<file path="src/rtl/mem_stage_pkg.sv">
// Shared types and constants for the MEM pipeline stage.
package mem_stage_pkg;

  localparam int unsigned DEF_DATA_W = 32;
  localparam int unsigned DEF_RD_W   = 5;

  // Low address bits that must be zero for a word access.
  localparam logic [1:0] WORD_ALIGN_MASK = 2'b11;

  typedef enum logic [0:0] {
    StIdle,
    StReq
  } mem_state_t;

endpackage

</file>
<file path="src/rtl/mem_stage_if.sv">
// Data-memory request/acknowledge bus between the MEM stage and the memory.
interface mem_stage_if
  import mem_stage_pkg::*;
#(
  parameter int unsigned DATA_W = DEF_DATA_W
) ();

  logic              dmem_req;
  logic              dmem_we;
  logic [DATA_W-1:0] dmem_addr;
  logic [DATA_W-1:0] dmem_wdata;
  logic              dmem_ack;
  logic [DATA_W-1:0] dmem_rdata;

  modport master (
    output dmem_req,
    output dmem_we,
    output dmem_addr,
    output dmem_wdata,
    input  dmem_ack,
    input  dmem_rdata
  );

  modport slave (
    input  dmem_req,
    input  dmem_we,
    input  dmem_addr,
    input  dmem_wdata,
    output dmem_ack,
    output dmem_rdata
  );

endinterface

</file>
<file path="src/rtl/mem_stage_access_fsm.sv">
// Data-memory access sequencer: IDLE decision cycle, then REQ until ack or timeout.
module mem_access_fsm
  import mem_stage_pkg::*;
#(
  parameter int unsigned TO_MAX = 255,
  parameter int unsigned TO_W   = 8
) (
  input  logic clk,
  input  logic rst,
  input  logic is_mem_i,
  input  logic misaligned_i,
  input  logic is_write_i,
  input  logic dmem_ack_i,
  output logic dmem_req_o,
  output logic dmem_we_o,
  output logic stall_o,
  output logic mem_fault_o
);

  // Counter value seen in the REQ cycle whose missing ack means TO_MAX cycles have elapsed.
  localparam logic [TO_W-1:0] LastCnt = TO_W'(TO_MAX - 1);

  mem_state_t      state_q, state_d;
  logic [TO_W-1:0] cnt_q, cnt_d;

  // State and timeout counter registers.
  always_ff @(posedge clk) begin
    if (rst) begin
      state_q <= StIdle;
      cnt_q   <= '0;
    end else begin
      state_q <= state_d;
      cnt_q   <= cnt_d;
    end
  end

  // Next-state, request strobes, stall and fault pulse.
  always_comb begin
    state_d     = state_q;
    cnt_d       = cnt_q;
    dmem_req_o  = 1'b0;
    dmem_we_o   = 1'b0;
    stall_o     = 1'b0;
    mem_fault_o = 1'b0;
    unique case (state_q)
      StIdle: begin
        if (is_mem_i && !misaligned_i) begin
          state_d = StReq;
          stall_o = 1'b1;
        end else if (misaligned_i) begin
          mem_fault_o = 1'b1;
        end
      end
      StReq: begin
        dmem_req_o = 1'b1;
        dmem_we_o  = is_write_i;
        if (dmem_ack_i) begin
          // An ack in the final allowed cycle still wins over the timeout.
          state_d = StIdle;
          cnt_d   = '0;
        end else if (cnt_q == LastCnt) begin
          mem_fault_o = 1'b1;
          state_d     = StIdle;
          cnt_d       = '0;
        end else begin
          cnt_d   = cnt_q + 1'b1;
          stall_o = 1'b1;
        end
      end
      default: state_d = StIdle;
    endcase
  end

endmodule

</file>
<file path="src/rtl/mem_stage.sv">
// EX/MEM register, MEM-stage data access and MEM/WB register with forwarding taps.
module mem_stage
  import mem_stage_pkg::*;
#(
  parameter int unsigned DATA_W = DEF_DATA_W,
  parameter int unsigned RD_W   = DEF_RD_W,
  parameter int unsigned TO_MAX = 255,
  parameter int unsigned TO_W   = 8
) (
  input  logic              clk,
  input  logic              rst,
  input  logic              ex_valid,
  input  logic [DATA_W-1:0] ex_alu_out,
  input  logic [DATA_W-1:0] ex_st_data,
  input  logic [RD_W-1:0]   ex_rd,
  input  logic              ex_reg_write,
  input  logic              ex_mem_read,
  input  logic              ex_mem_write,
  input  logic              flush,
  output logic              stall_out,
  output logic [DATA_W-1:0] data_ex_mem,
  mem_stage_if.master       dmem,
  output logic              mem_fault,
  output logic              wb_valid,
  output logic              wb_reg_write,
  output logic [RD_W-1:0]   wb_rd,
  output logic [DATA_W-1:0] data_mem_wb
);

  logic              exm_valid_q, exm_valid_d;
  logic [DATA_W-1:0] exm_alu_out_q, exm_alu_out_d;
  logic [DATA_W-1:0] exm_st_data_q, exm_st_data_d;
  logic [RD_W-1:0]   exm_rd_q, exm_rd_d;
  logic              exm_reg_write_q, exm_reg_write_d;
  logic              exm_mem_read_q, exm_mem_read_d;
  logic              exm_mem_write_q, exm_mem_write_d;

  logic              wb_valid_q, wb_valid_d;
  logic              wb_reg_write_q, wb_reg_write_d;
  logic [RD_W-1:0]   wb_rd_q, wb_rd_d;
  logic [DATA_W-1:0] wb_data_q, wb_data_d;

  logic is_mem, misaligned, is_write;

  assign is_mem     = exm_valid_q & (exm_mem_read_q | exm_mem_write_q);
  assign misaligned = is_mem & (|(exm_alu_out_q[1:0] & WORD_ALIGN_MASK));
  // Read wins if both read and write are set.
  assign is_write   = exm_mem_write_q & ~exm_mem_read_q;

  mem_access_fsm #(
    .TO_MAX(TO_MAX),
    .TO_W  (TO_W)
  ) u_fsm (
    .clk         (clk),
    .rst         (rst),
    .is_mem_i    (is_mem),
    .misaligned_i(misaligned),
    .is_write_i  (is_write),
    .dmem_ack_i  (dmem.dmem_ack),
    .dmem_req_o  (dmem.dmem_req),
    .dmem_we_o   (dmem.dmem_we),
    .stall_o     (stall_out),
    .mem_fault_o (mem_fault)
  );

  assign dmem.dmem_addr  = exm_alu_out_q & ~{{(DATA_W-2){1'b0}}, WORD_ALIGN_MASK};
  assign dmem.dmem_wdata = exm_st_data_q;
  assign data_ex_mem     = exm_alu_out_q;

  // EX/MEM reload unless stalled; flush only squashes the incoming instruction.
  always_comb begin
    exm_valid_d     = exm_valid_q;
    exm_alu_out_d   = exm_alu_out_q;
    exm_st_data_d   = exm_st_data_q;
    exm_rd_d        = exm_rd_q;
    exm_reg_write_d = exm_reg_write_q;
    exm_mem_read_d  = exm_mem_read_q;
    exm_mem_write_d = exm_mem_write_q;
    if (!stall_out) begin
      exm_valid_d     = ex_valid & ~flush;
      exm_alu_out_d   = ex_alu_out;
      exm_st_data_d   = ex_st_data;
      exm_rd_d        = ex_rd;
      exm_reg_write_d = ex_reg_write;
      exm_mem_read_d  = ex_mem_read;
      exm_mem_write_d = ex_mem_write;
    end
  end

  // MEM/WB: bubble while stalled or on a fault, otherwise capture the retiring op.
  always_comb begin
    wb_valid_d     = 1'b0;
    wb_reg_write_d = 1'b0;
    wb_rd_d        = wb_rd_q;
    wb_data_d      = wb_data_q;
    if (!stall_out && !mem_fault) begin
      wb_valid_d     = exm_valid_q;
      wb_reg_write_d = exm_valid_q & exm_reg_write_q;
      wb_rd_d        = exm_rd_q;
      wb_data_d      = exm_mem_read_q ? dmem.dmem_rdata : exm_alu_out_q;
    end
  end

  // EX/MEM pipeline register.
  always_ff @(posedge clk) begin
    if (rst) begin
      exm_valid_q     <= 1'b0;
      exm_alu_out_q   <= '0;
      exm_st_data_q   <= '0;
      exm_rd_q        <= '0;
      exm_reg_write_q <= 1'b0;
      exm_mem_read_q  <= 1'b0;
      exm_mem_write_q <= 1'b0;
    end else begin
      exm_valid_q     <= exm_valid_d;
      exm_alu_out_q   <= exm_alu_out_d;
      exm_st_data_q   <= exm_st_data_d;
      exm_rd_q        <= exm_rd_d;
      exm_reg_write_q <= exm_reg_write_d;
      exm_mem_read_q  <= exm_mem_read_d;
      exm_mem_write_q <= exm_mem_write_d;
    end
  end

  // MEM/WB pipeline register.
  always_ff @(posedge clk) begin
    if (rst) begin
      wb_valid_q     <= 1'b0;
      wb_reg_write_q <= 1'b0;
      wb_rd_q        <= '0;
      wb_data_q      <= '0;
    end else begin
      wb_valid_q     <= wb_valid_d;
      wb_reg_write_q <= wb_reg_write_d;
      wb_rd_q        <= wb_rd_d;
      wb_data_q      <= wb_data_d;
    end
  end

  assign wb_valid     = wb_valid_q;
  assign wb_reg_write = wb_reg_write_q;
  assign wb_rd        = wb_rd_q;
  assign data_mem_wb  = wb_data_q;

endmodule

</file>
<file path="src/flat_wrapper.sv">
// flat-port wrapper written by rule: the top's interface ports become plain ports
module mem_stage_flat import mem_stage_pkg::*;
#(
  parameter int unsigned DATA_W = DEF_DATA_W,
  parameter int unsigned RD_W   = DEF_RD_W,
  parameter int unsigned TO_MAX = 255,
  parameter int unsigned TO_W   = 8
)
  (clk, rst, ex_valid, ex_alu_out, ex_st_data, ex_rd, ex_reg_write, ex_mem_read, ex_mem_write, flush, stall_out, data_ex_mem, mem_fault, wb_valid, wb_reg_write, wb_rd, data_mem_wb, dmem_dmem_req, dmem_dmem_we, dmem_dmem_addr, dmem_dmem_wdata, dmem_dmem_ack, dmem_dmem_rdata);
  mem_stage_if #(.DATA_W(DATA_W)) dmem_i ();
  input  logic clk;
  input  logic rst;
  input  logic ex_valid;
  input  logic [DATA_W-1:0] ex_alu_out;
  input  logic [DATA_W-1:0] ex_st_data;
  input  logic [RD_W-1:0] ex_rd;
  input  logic ex_reg_write;
  input  logic ex_mem_read;
  input  logic ex_mem_write;
  input  logic flush;
  output logic stall_out;
  output logic [DATA_W-1:0] data_ex_mem;
  output logic mem_fault;
  output logic wb_valid;
  output logic wb_reg_write;
  output logic [RD_W-1:0] wb_rd;
  output logic [DATA_W-1:0] data_mem_wb;
  output wire logic [$bits(dmem_i.dmem_req)-1:0] dmem_dmem_req;
  output wire logic [$bits(dmem_i.dmem_we)-1:0] dmem_dmem_we;
  output wire logic [$bits(dmem_i.dmem_addr)-1:0] dmem_dmem_addr;
  output wire logic [$bits(dmem_i.dmem_wdata)-1:0] dmem_dmem_wdata;
  input wire logic [$bits(dmem_i.dmem_ack)-1:0] dmem_dmem_ack;
  input wire logic [$bits(dmem_i.dmem_rdata)-1:0] dmem_dmem_rdata;
  assign dmem_dmem_req = dmem_i.dmem_req;
  assign dmem_dmem_we = dmem_i.dmem_we;
  assign dmem_dmem_addr = dmem_i.dmem_addr;
  assign dmem_dmem_wdata = dmem_i.dmem_wdata;
  assign dmem_i.dmem_ack = dmem_dmem_ack;
  assign dmem_i.dmem_rdata = dmem_dmem_rdata;
  mem_stage #(.DATA_W(DATA_W), .RD_W(RD_W), .TO_MAX(TO_MAX), .TO_W(TO_W)) u_core (.clk(clk), .rst(rst), .ex_valid(ex_valid), .ex_alu_out(ex_alu_out), .ex_st_data(ex_st_data), .ex_rd(ex_rd), .ex_reg_write(ex_reg_write), .ex_mem_read(ex_mem_read), .ex_mem_write(ex_mem_write), .flush(flush), .stall_out(stall_out), .data_ex_mem(data_ex_mem), .dmem(dmem_i), .mem_fault(mem_fault), .wb_valid(wb_valid), .wb_reg_write(wb_reg_write), .wb_rd(wb_rd), .data_mem_wb(data_mem_wb));
endmodule
</file>
<file path="config.mk">
export PLATFORM = asap7
export DESIGN_NAME = mem_stage_flat
export DESIGN_NICKNAME = d
export VERILOG_FILES = /design/src/rtl/mem_stage_pkg.sv /design/src/rtl/mem_stage_if.sv /design/src/rtl/mem_stage_access_fsm.sv /design/src/rtl/mem_stage.sv /design/src/flat_wrapper.sv
export SDC_FILE = /design/constraint.sdc
export NUM_CORES = 1
export LEC_CHECK = 0
export BUFFER_PORTS_ARGS = -buffer_cell BUFx2_ASAP7_75t_R
export CAP_MARGIN = 20
export CELL_PAD_IN_SITES_DETAIL_PLACEMENT = 1
export CELL_PAD_IN_SITES_GLOBAL_PLACEMENT = 1
export CORE_MARGIN = 2
export CORE_UTILIZATION = 36
export CORNER = WC
export DETAILED_ROUTE_END_ITERATION = 10
export GPL_ROUTABILITY_DRIVEN = 1
export GPL_TIMING_DRIVEN = 1
export PLACE_DENSITY_LB_ADDON = 0.1
export SLEW_MARGIN = 0
export SYNTH_ARGS = -nofsm -noshare
export SYNTH_HDL_FRONTEND = slang
export SYNTH_SLANG_ARGS = --single-unit
</file>
<file path="constraint.sdc">
# times in ps, capacitances in fF
create_clock -name clk -period 480 [get_ports clk]
set_clock_uncertainty 10 [all_clocks]
set_input_delay 0 -clock clk [delete_from_list [all_inputs] [get_ports clk]]
set_output_delay 0 -clock clk [all_outputs]
set_load 0.5 [all_outputs]
</file>
==> summary.txt, run 1 <==
Status
  • Outcome: complete, no violations

Die
  • Die W: roughly 20 µm
  • Top-level I/O count: 248
  • Core area: between 200 and 300 µm²
  • Initial Util: between 30% and 40%
  • Rows: 60
  • Die height: around 20 µm
  • Die area: around 420 µm²

Final layout
  • Layout area overhead: 35.6%
  • Final std cells w/o fill: between 1000 and 1500
  • FF+latch area: around 35 µm²
  • Share of post-route cells with drive strength above 1: 65.1%
  • Final nets: ~1300
  • Multi-input logic area: between 30 and 40 µm²
  • Fill cells: 1923
  • Design Area, Final: 132 µm²
  • Diodes inserted: 0
  • Commonest non-fill, non-tap cell in the layout: BUFx2
  • Commonest non-fill, non-tap cells in the layout: BUFx2, DFFHQNx1, INVx1

Global routing
  • Number of global-route vias before repair: approximately 7800
  • First-pass GRT wire length: between 4 and 5 mm
  • Largest net degree at the start of global routing: 87
  • GR Overflow Total: 0
  • GRT Util Overall: around 8.2%

CTS
  • Clock Path Buffers: 2
  • CTS tree: built
  • CTS buffer count: 17
  • # clock sinks: ~120
  • Root Buffer: BUFx4
  • Clock Pin Slew Worst Setup and Hold Paths: 23 ps
  • H-tree levels: 4
  • Clock Latency Late Sink: 123 ps

Worst setup path
  • Critical Path AT: roughly 470 ps
  • Startpoint type of the worst setup path: flip-flop
  • Critical Path Sink Type: output pin
  • CP required: roughly 470 ps
  • Crit-path max FO: 3
  • Worst Path Class, Setup: reg2out

Placed design
  • DP Area: 101 µm²
  • Post-DP HPWL: 2.02 mm
  • GPL Wtd Cong: 0.526
  • IO Port Bufs: ~250
  • Placed instance count: approximately 900

Pwr
  • LEAKAGE: 1580 nW
  • Total power per unit cell area: around 5100 nW/µm²
  • Peak VDD IR: 0.00186 V
  • Tot Pwr: ~670 µW

Yosys
  • Syn Inst Count: just over 700
  • Synthesized flop and latch total: between 100 and 150
  • Post-synthesis cell area: 97.0 µm²
  • Seq/Total Area, Yosys: 36.4%
  • Syn. warnings: 1
  • Post-synthesis cell type count: 27
  • Syn Area/Cell: between 0.1 and 0.15 µm²

Timing
  • Slew Limit Headroom: 8.93%
  • Setup-failing EPs final: 0
  • Worst Tran Pin Value: 291 ps
  • Max Transition Viols Final: 0
  • Final period utilization: 99.1%
  • FMAX: roughly 2.1 GHz
  • Sum Neg Setup Slack: 0 ps
  • Final Hold Violating Endpoints: 0
  • Unrepaired setup endpoints after global routing: true
  • Post-layout min period: 476 ps

Route
  • Starting DRT DRC Count: 179
  • Remaining antenna violation count after routing: 0
  • WL/cell: approximately 2.5 µm
  • DR DRC count: 0
  • Detailed Routing Iterations Pass 1: 4
  • Vias/cell: 6.67
  • DR vias: between 8000 and 9000
  • Final WL: between 3 and 4 mm

Worst hold path
  • HP Class: in2reg

Flow run
  • MaxCap Viol Count: 0
Yosys cell counts (all sizes together):
cell    instances  area, µm²
AO21            1     0.0875
AND3            6      0.525
AO221          73       10.7
TIELO           1     0.0437
OR5             1      0.131
BUF           180       19.7
OA211         110       12.8
XOR2            3      0.481
DFFHQN        121       35.3
NOR2            4      0.350
AOI211         32       5.60
AOI21           3      0.350
AO32            1      0.117
OAI21           5      0.583
AND5            1      0.117
AND4            5      0.510
INV           119       5.21
XNOR2           1      0.160
OR2             3      0.292
OR3             5      0.437
NAND2          39       3.41
OR4             1      0.102
routing by layer:
metal	wire, µm	part of all wire, %	global-route usage [%]	up-vias
M4	317	10	3.46	161
M3	1530	48	16.3	529
M1	-	-	-	3284
M6	0	0	0	0
M7	0	0	0	-
M2	1110	35	16.9	4631
M5	211	6.7	3.55	0
layout make-up:
class | count | share of cell area [%]
timing repair buffer | 604 | 34.2
multi-input combinational | 294 | 28.0
sequential | 121 | 26.8
clock buffer | 27 | 4.07
inverter | 119 | 4.02
tap | 120 | 2.66
clock inverter | 3 | 0.166
tie | 2 | 0.0665
registers in the layout (all words and copies together) (netlist names):
register	cells
u_core.u_fsm.state_q	1
u_core.wb_reg_write	1
u_core.exm_mem_write_q	1
u_core.dmem.dmem_wdata	32
u_core.data_mem_wb	32
u_core.data_ex_mem	32
u_core.exm_rd_q	5
u_core.exm_reg_write_q	1
u_core.exm_mem_read_q	1
u_core.u_fsm.cnt_q	8
u_core.exm_valid_q	1
u_core.wb_rd	5
u_core.wb_valid	1
critical path: stages, from the launching register on:
cell	delay (ps)
DFFHQNx1	80
OR4x1	71
OR5x2	89
AOI21x1	29
BUFx10	37
INVx2	9
BUFx2	27
final timing paths:
path | start | to | slack, ps | depth (start not counted)
worst max-delay path | u_core.u_fsm.cnt_q[2] | stall_out | 4 | 6
worst min-delay path | dmem_dmem_rdata[20] | u_core.data_mem_wb[20] | 6 | 7
worst max register to register | u_core.u_fsm.cnt_q[2] | u_core.exm_valid_q | 7 | 6
worst min register to register | u_core.data_mem_wb[20] | u_core.data_mem_wb[20] | 75 | 1
where the power goes:
group | total [mW] | internal (mW) | switching [mW] | leakage (nW)
clock | 0.278 | 0.182 | 0.0959 | 113
sequential | 0.261 | 0.253 | 0.00797 | 341
combinational | 0.136 | 0.0822 | 0.0525 | 1120
total | 0.674 | 0.516 | 0.156 | 1580
through the flow:
stage / setup WS, ps / hold slack [ps] / util, %
after floorplan: 5.83 / 21.8 / -
after global placement: 24.5 / 57.1 / 38.3
after detailed placement: 18.7 / 57.0 / 38.3
after CTS: -1.39 / -61.4 / 46.0
after global routing: -15.4 / 0.347 / 49.8
final: 4.42 / 5.81 / 49.8
what timing repair did:
action | CTS | global route
pin swaps | 2 | 1
endpoints found under the hold margin | 116 | 86
setup buffers | 2 | 2
cloned | 2 | 0
setup endpoints to repair | 4 | 66
resized for setup | 11 | 5
hold buffers | 193 | 135
cell families after synthesis:
kind of cell | count (synthesis) | share of synthesized area [%]
AO/OA/AOI/OAI | 225 | 31.2
flip-flops | 121 | 36.4
other | 1 | 0.0451
buffers and inverters | 299 | 25.7
XOR/XNOR | 4 | 0.661
AND/OR/NAND/NOR | 65 | 6.06
Note: power is estimated with default switching activity, not from simulation.
==> inputs of run 2 (changes only) <==
- GPL_TIMING_DRIVEN: 1 -> 0
==> run 2 against run 1 <==
Core utilization rose by 4.4 points. Count of clock-buffer cells in the layout did not move. Maximum frequency barely moved. Total power rose by 2.8%. First-iteration DRC count fell by 3.9%. Critical path depth rose by 1. Critical path type is now reg2reg. Sequential share of layout area fell by 2.2 points. Critical endpoint is now u_core.data_ex_mem[26]. Clock power barely moved. Routed wire length fell by 2.2%.
==> summary.txt, run 2 (synthesized netlist as in run 1, its figures left out) <==
Worst setup path
  • Critical Path Sink Type: flip-flop
  • CP top delay family: simple AND/OR/NAND/NOR gates
  • Cell depth of the worst setup path: 7
  • Critical Path AT: 581 ps
  • Worst R2R Start: u_core.u_fsm.cnt_q[4]
  • R2R setup slack: around 4.6 ps
  • CP endpoint: u_core.data_ex_mem[26]
  • Startpoint type of the worst setup path: flip-flop
  • Worst R2R End: u_core.data_ex_mem[26]
  • Critical-path cell list: OR4x1 -> OR5x2 -> BUFx6f -> BUFx12f -> AO221x1 -> OA211x2 -> BUFx6f
  • FF-to-FF path depth: 7
  • WP buf/inv: 3
  • Critical path origin: u_core.u_fsm.cnt_q[4]
  • Slowest cell on crit path: DFFHQNx1
  • CP required: slightly below 600 ps
  • CP most frequent cell: BUFx6f
  • Max incr delay on CP: between 80 and 90 ps
  • Worst Path Class, Setup: reg2reg
  • Crit-path max FO: 10

Pwr
  • Peak VDD IR: 0.00194 V
  • Total power per unit cell area: 4840 nW/µm²
  • LEAKAGE: 1950 nW
  • Tot Pwr: just under 700 µW

Timing
  • Setup slack after layout: 4.56 ps
  • Unrepaired setup endpoints after global routing: true
  • Worst Tran Pin Value: 92.3 ps
  • Final Hold Violating Endpoints: 0
  • Setup-failing EPs final: 0
  • Post-layout min period: approximately 480 ps
  • Final period utilization: between 90 and 100%
  • FMAX: roughly 2.1 GHz
  • Slew Limit Headroom: ~70%
  • Max Transition Viols Final: 0
  • Sum Neg Setup Slack: 0 ps

Final layout
  • Share of post-route cells with drive strength above 1: 67.0%
  • Layout area overhead: 47.7%
  • Commonest non-fill, non-tap cell in the layout: BUFx2
  • Diodes inserted: 0
  • Final nets: roughly 1400
  • Commonest non-fill, non-tap cells in the layout: BUFx2, DFFHQNx1, INVx1
  • Post-Route Utilization: a little over half
  • Design Area, Final: 143 µm²

Global routing
  • GR Overflow Total: 0
  • GRT Util Overall: 8.74%
  • Number of global-route vias before repair: 8377
  • Largest net degree at the start of global routing: 17
  • First-pass GRT wire length: around 4.6 mm

Die
  • Die height: slightly above 20 µm
  • Rows: 60
  • Core area: around 260 µm²
  • Initial Util: between 30% and 40%
  • Die area: approximately 420 µm²
  • Top-level I/O count: 248
  • Die W: between 20 and 25 µm

Placed design
  • IO Port Bufs: around 240
  • GPL Wtd Cong: approximately 0.54
  • Post-DP HPWL: between 2 and 2.5 mm
  • DP Worst Slack: -31.8 ps
  • DP Area: about 120 µm²

Route
  • Starting DRT DRC Count: around 170
  • Vias/cell: ~6.3
  • DR vias: between 8000 and 9000
  • DR DRC count: 0
  • Final WL: slightly above 3 mm
  • Max Used Layer: M5
  • WL/cell: around 2.3 µm
  • Post-route M2 wirelength: 1.15 mm
  • Remaining antenna violation count after routing: 0
  • Routed length on M4: around 290 µm
  • M3 wire len: around 1.5 mm
  • Detailed Routing Iterations Pass 1: 4

CTS
  • H-tree levels: 4
  • Clock Pin Slew Worst Setup and Hold Paths: 22 ps
  • Root Buffer: BUFx4
  • Clock Path Buffers: 2
  • CTS buffer count: 17
  • # clock sinks: 121
  • CTS tree: built
  • Clock Latency Late Sink: roughly 120 ps

Worst hold path
  • Worst Min Path Start: dmem_dmem_rdata[24]
  • HP Class: in2reg

Flow run
  • MaxCap Viol Count: 0

Status
  • Outcome: complete, no violations
-- run 2: cell types whose count changed in the layout (fill, tap and decap cells not counted), sizes merged --
cell	before	now
BUF	631	713
-- run 2: where the power goes --
part	internal (mW)	leakage, nW	total, mW	switching [mW]
logic	0.0997	1500	0.157	0.0558
registers	0.253	340	0.261	0.00794
clock network	0.177	110	0.275	0.0982
total	0.529	1950	0.693	0.162
-- run 2: worst min path at each step --
| stage | end | slack (ps) | cells past startpoint |
|---|---|---|---|
| finish | u_core.data_mem_wb[24] | 5 | 7 |
| global route | u_core.data_mem_wb[21] | 2 | 7 |
| CTS | u_core.data_mem_wb[4] | -46 | 5 |
| detailed placement | u_core.data_mem_wb[4] | 44 | 2 |
| global placement | u_core.data_mem_wb[4] | 45 | 2 |
| floorplan | u_core.data_mem_wb[31] | 22 | 2 |
-- run 2: layout make-up --
cell class / count / area, µm²
timing repair buffer: 507 / 37.0
buffer: 179 / 19.8
clock inverter: 3 / 0.248
tie: 2 / 0.0875
inverter: 119 / 5.22
sequential: 121 / 35.3
tap: 120 / 3.50
fill: 2006 / 121
multi-input combinational: 294 / 36.8
clock buffer: 27 / 5.22
-- run 2: repair_timing --
| item | in CTS | in global routing |
|---|---|---|
| setup buffers | 7 | 3 |
| endpoints found under the setup margin | 110 | 64 |
| gates resized for setup | 13 | 2 |
| hold buffers | 225 | 28 |
| endpoints found under the hold margin | 116 | 14 |
| pin swaps | 3 | 3 |
-- run 2: metrics by stage --
step	cells	hold slack, ps
4_1_cts	1341	-45.7
3_3_place_gp	1080	45.1
3_5_place_dp	1080	44.4
5_1_grt	1372	2.01
2_1_floorplan	716	21.8
6_report	1372	5.27
-- run 2: tightest hold or removal path, cell delays in order --
cell and delay (ps):
BUFx2 23, BUFx2 26, BUFx2 27, NAND2x1 12
BUFx2 23, OA211x2 33, AOI211x1 14
-- run 2: layer usage --
metal / track usage, % / vias to the layer above
M2: 17.7 / 4566
M3: 17.8 / 438
M1: - / 3448
M7: 0 / -
M4: 3.70 / 151
M5: 3.42 / 0
M6: 0 / 0
==> inputs of run 3 (changes only) <==
--- a/config.mk
+++ b/config.mk
@@ -12,3 +12,3 @@
 export CORE_MARGIN = 2
-export CORE_UTILIZATION = 36
+export CORE_UTILIZATION = 44
 export CORNER = WC
==> constraint.sdc (replaced) <==
# times in ps, capacitances in fF
create_clock -name clk -period 569 [get_ports clk]
set_clock_uncertainty 10 [all_clocks]
set_input_delay 113.8 -clock clk [delete_from_list [all_inputs] [get_ports clk]]
set_output_delay 113.8 -clock clk [all_outputs]
set_load 0.5 [all_outputs]
==> run 3 against run 2 <==
First-iteration DRC count grew 4.7%. Routed wire length is 13% lower. Hold slack improved by 22 ps. Largest power group unchanged. Setup slack improved by 3.7 ps.
==> summary.txt, run 3 (synthesized netlist as in run 1, its figures left out) <==
Global routing
  • Number of global-route vias before repair: ~7000
  • First-pass GRT wire length: between 4 and 5 mm
  • GR Overflow Total: 0
  • Largest net degree at the start of global routing: 20
  • GRT Util Overall: 8.96%

Worst setup path
  • Max incr delay on CP: about 82 ps
  • Worst Path Class, Setup: reg2out
  • Critical-path cell list: OR4x1 -> OR5x2 -> AOI21x1 -> INVx2 -> BUFx3
  • CP top delay family: simple AND/OR/NAND/NOR gates
  • Critical Path AT: roughly 440 ps
  • Slowest cell on crit path: DFFHQNx1
  • WP buf/inv: 2
  • CP required: approximately 450 ps
  • Worst R2R Start: u_core.u_fsm.cnt_q[5]
  • Startpoint type of the worst setup path: flip-flop
  • Critical path origin: u_core.u_fsm.cnt_q[5]
  • Critical Path Sink Type: output pin
  • Crit-path max FO: 3

Die
  • Core area: about 210 µm²
  • Rows: 54
  • Die height: about 19 µm
  • Initial Util: 45.1%
  • Die W: 18.8 µm
  • Top-level I/O count: ~250
  • Die area: roughly 360 µm²

Placed design
  • IO Port Bufs: between 200 and 250
  • GPL Wtd Cong: 0.544
  • DP Area: 118 µm²
  • Post-DP HPWL: approximately 2.1 mm
  • Placed instance count: between 1000 and 1500

Timing
  • Setup-failing EPs final: 0
  • Slew Limit Headroom: between 60 and 70%
  • Max Transition Viols Final: 0
  • Unrepaired setup endpoints after global routing: true
  • Worst Tran Pin Value: 102 ps
  • Final period utilization: 98.6%
  • Worst hold slack: between 20 and 30 ps
  • Post-layout min period: ~560 ps
  • FMAX: ~1.8 GHz
  • Final Hold Violating Endpoints: 0

Route
  • Starting DRT DRC Count: 180
  • Detailed Routing Iterations Pass 1: 4
  • Final WL: ~2.7 mm
  • DR vias: approximately 7600
  • Vias/cell: ~6.8
  • WL/cell: 2.44 µm
  • Remaining antenna violation count after routing: 0
  • DR DRC count: 0

Final layout
  • Design Area, Final: ~130 µm²
  • Layout area overhead: 29.4%
  • Commonest non-fill, non-tap cells in the layout: BUFx2, DFFHQNx1, INVx1
  • Fill cells: about 1600
  • Final nets: about 1100
  • FF+latch area: between 30 and 40 µm²
  • Share of post-route cells with drive strength above 1: around three fifths
  • Multi-input logic area: approximately 37 µm²
  • Final std cells w/o fill: roughly 1100
  • Commonest non-fill, non-tap cell in the layout: BUFx2
  • Diodes inserted: 0

Pwr
  • Peak VDD IR: ~0.0018 V
  • LEAKAGE: ~1700 nW
  • Total power per unit cell area: around 4600 nW/µm²
  • Tot Pwr: 581 µW

CTS
  • Clock Path Buffers: 2
  • CTS tree: built
  • H-tree levels: 4
  • # hold bufs at CTS: 0
  • Clock Latency Late Sink: around 120 ps
  • CTS buffer count: 17
  • # clock sinks: 121
  • Clock Pin Slew Worst Setup and Hold Paths: around 23 ps
  • Root Buffer: BUFx4

Flow run
  • MaxCap Viol Count: 0

Status
  • Outcome: complete, no violations

Worst hold path
  • Worst Min Path Start: rst
  • HP Class: in2reg
-- run 3: changes by cell type in the layout (fill, tap and decap cells not counted), moves of 2 or more --
cell / delta
BUFx24: +2
BUFx2: -246
INVx6: +2
BUFx10: -2
BUFx3: -4
BUFx6f: -3
INVx5: +2
-- run 3: where the power goes --
| group | total (mW) | leakage (nW) | switching [mW] | internal (mW) |
|---|---|---|---|---|
| Combinational | 0.108 | 1250 | 0.0397 | 0.0671 |
| Clock | 0.253 | 126 | 0.0907 | 0.163 |
| Sequential | 0.220 | 340 | 0.00666 | 0.213 |
| Total | 0.581 | 1710 | 0.137 | 0.443 |
-- run 3: worst paths after layout --
check	to	slack (ps)	cells past startpoint
setup / recovery	stall_out	8	5
hold / removal	u_core.data_mem_wb[4]	28	2
setup reg to reg	u_core.data_ex_mem[25]	31	9
hold reg to reg	u_core.data_mem_wb[30]	75	1
-- run 3: layer usage --
metal / GRT usage [%] / share of wire (%) / wire length [µm] / vias to the layer above
M1: - / - / - / 2951
M2: 18.2 / 37 / 1000 / 3950
M3: 16.1 / 44 / 1180 / 475
M4: 4.96 / 11 / 300 / 184
M5: 5.08 / 8.4 / 227 / 0
M6: 0 / 0 / 0 / 0
M7: 0 / 0 / 0 / -
-- run 3: area by class of cell --
type | instances | share of cell area, %
Multi-Input combinational cell | 294 | 29.3
Inverter | 119 | 4.16
Tie cell | 2 | 0.0697
Clock buffer | 23 | 4.23
Timing Repair Buffer | 260 | 15.1
Sequential cell | 121 | 28.1
Tap cell | 108 | 2.51
Buffer | 177 | 15.7
Clock inverter | 8 | 0.801
-- run 3: per-stage QoR --
stage                     util (%)  TNS, ps  setup slack (ps)
after floorplan                  -        0              86.8
after global placement        54.9        0              15.9
after detailed placement      54.9        0              14.3
after CTS                     58.2    -8.23             -8.23
after global routing          58.4    -9.58             -8.61
final                         58.4        0              8.22
-- run 3: timing repair --
item / 4_1_cts / 5_1_grt
endpoints found under the setup margin: 3 / 2
resized for setup: 15 / 3
setup buffers: 8 / 8
pin swaps: 3 / 6
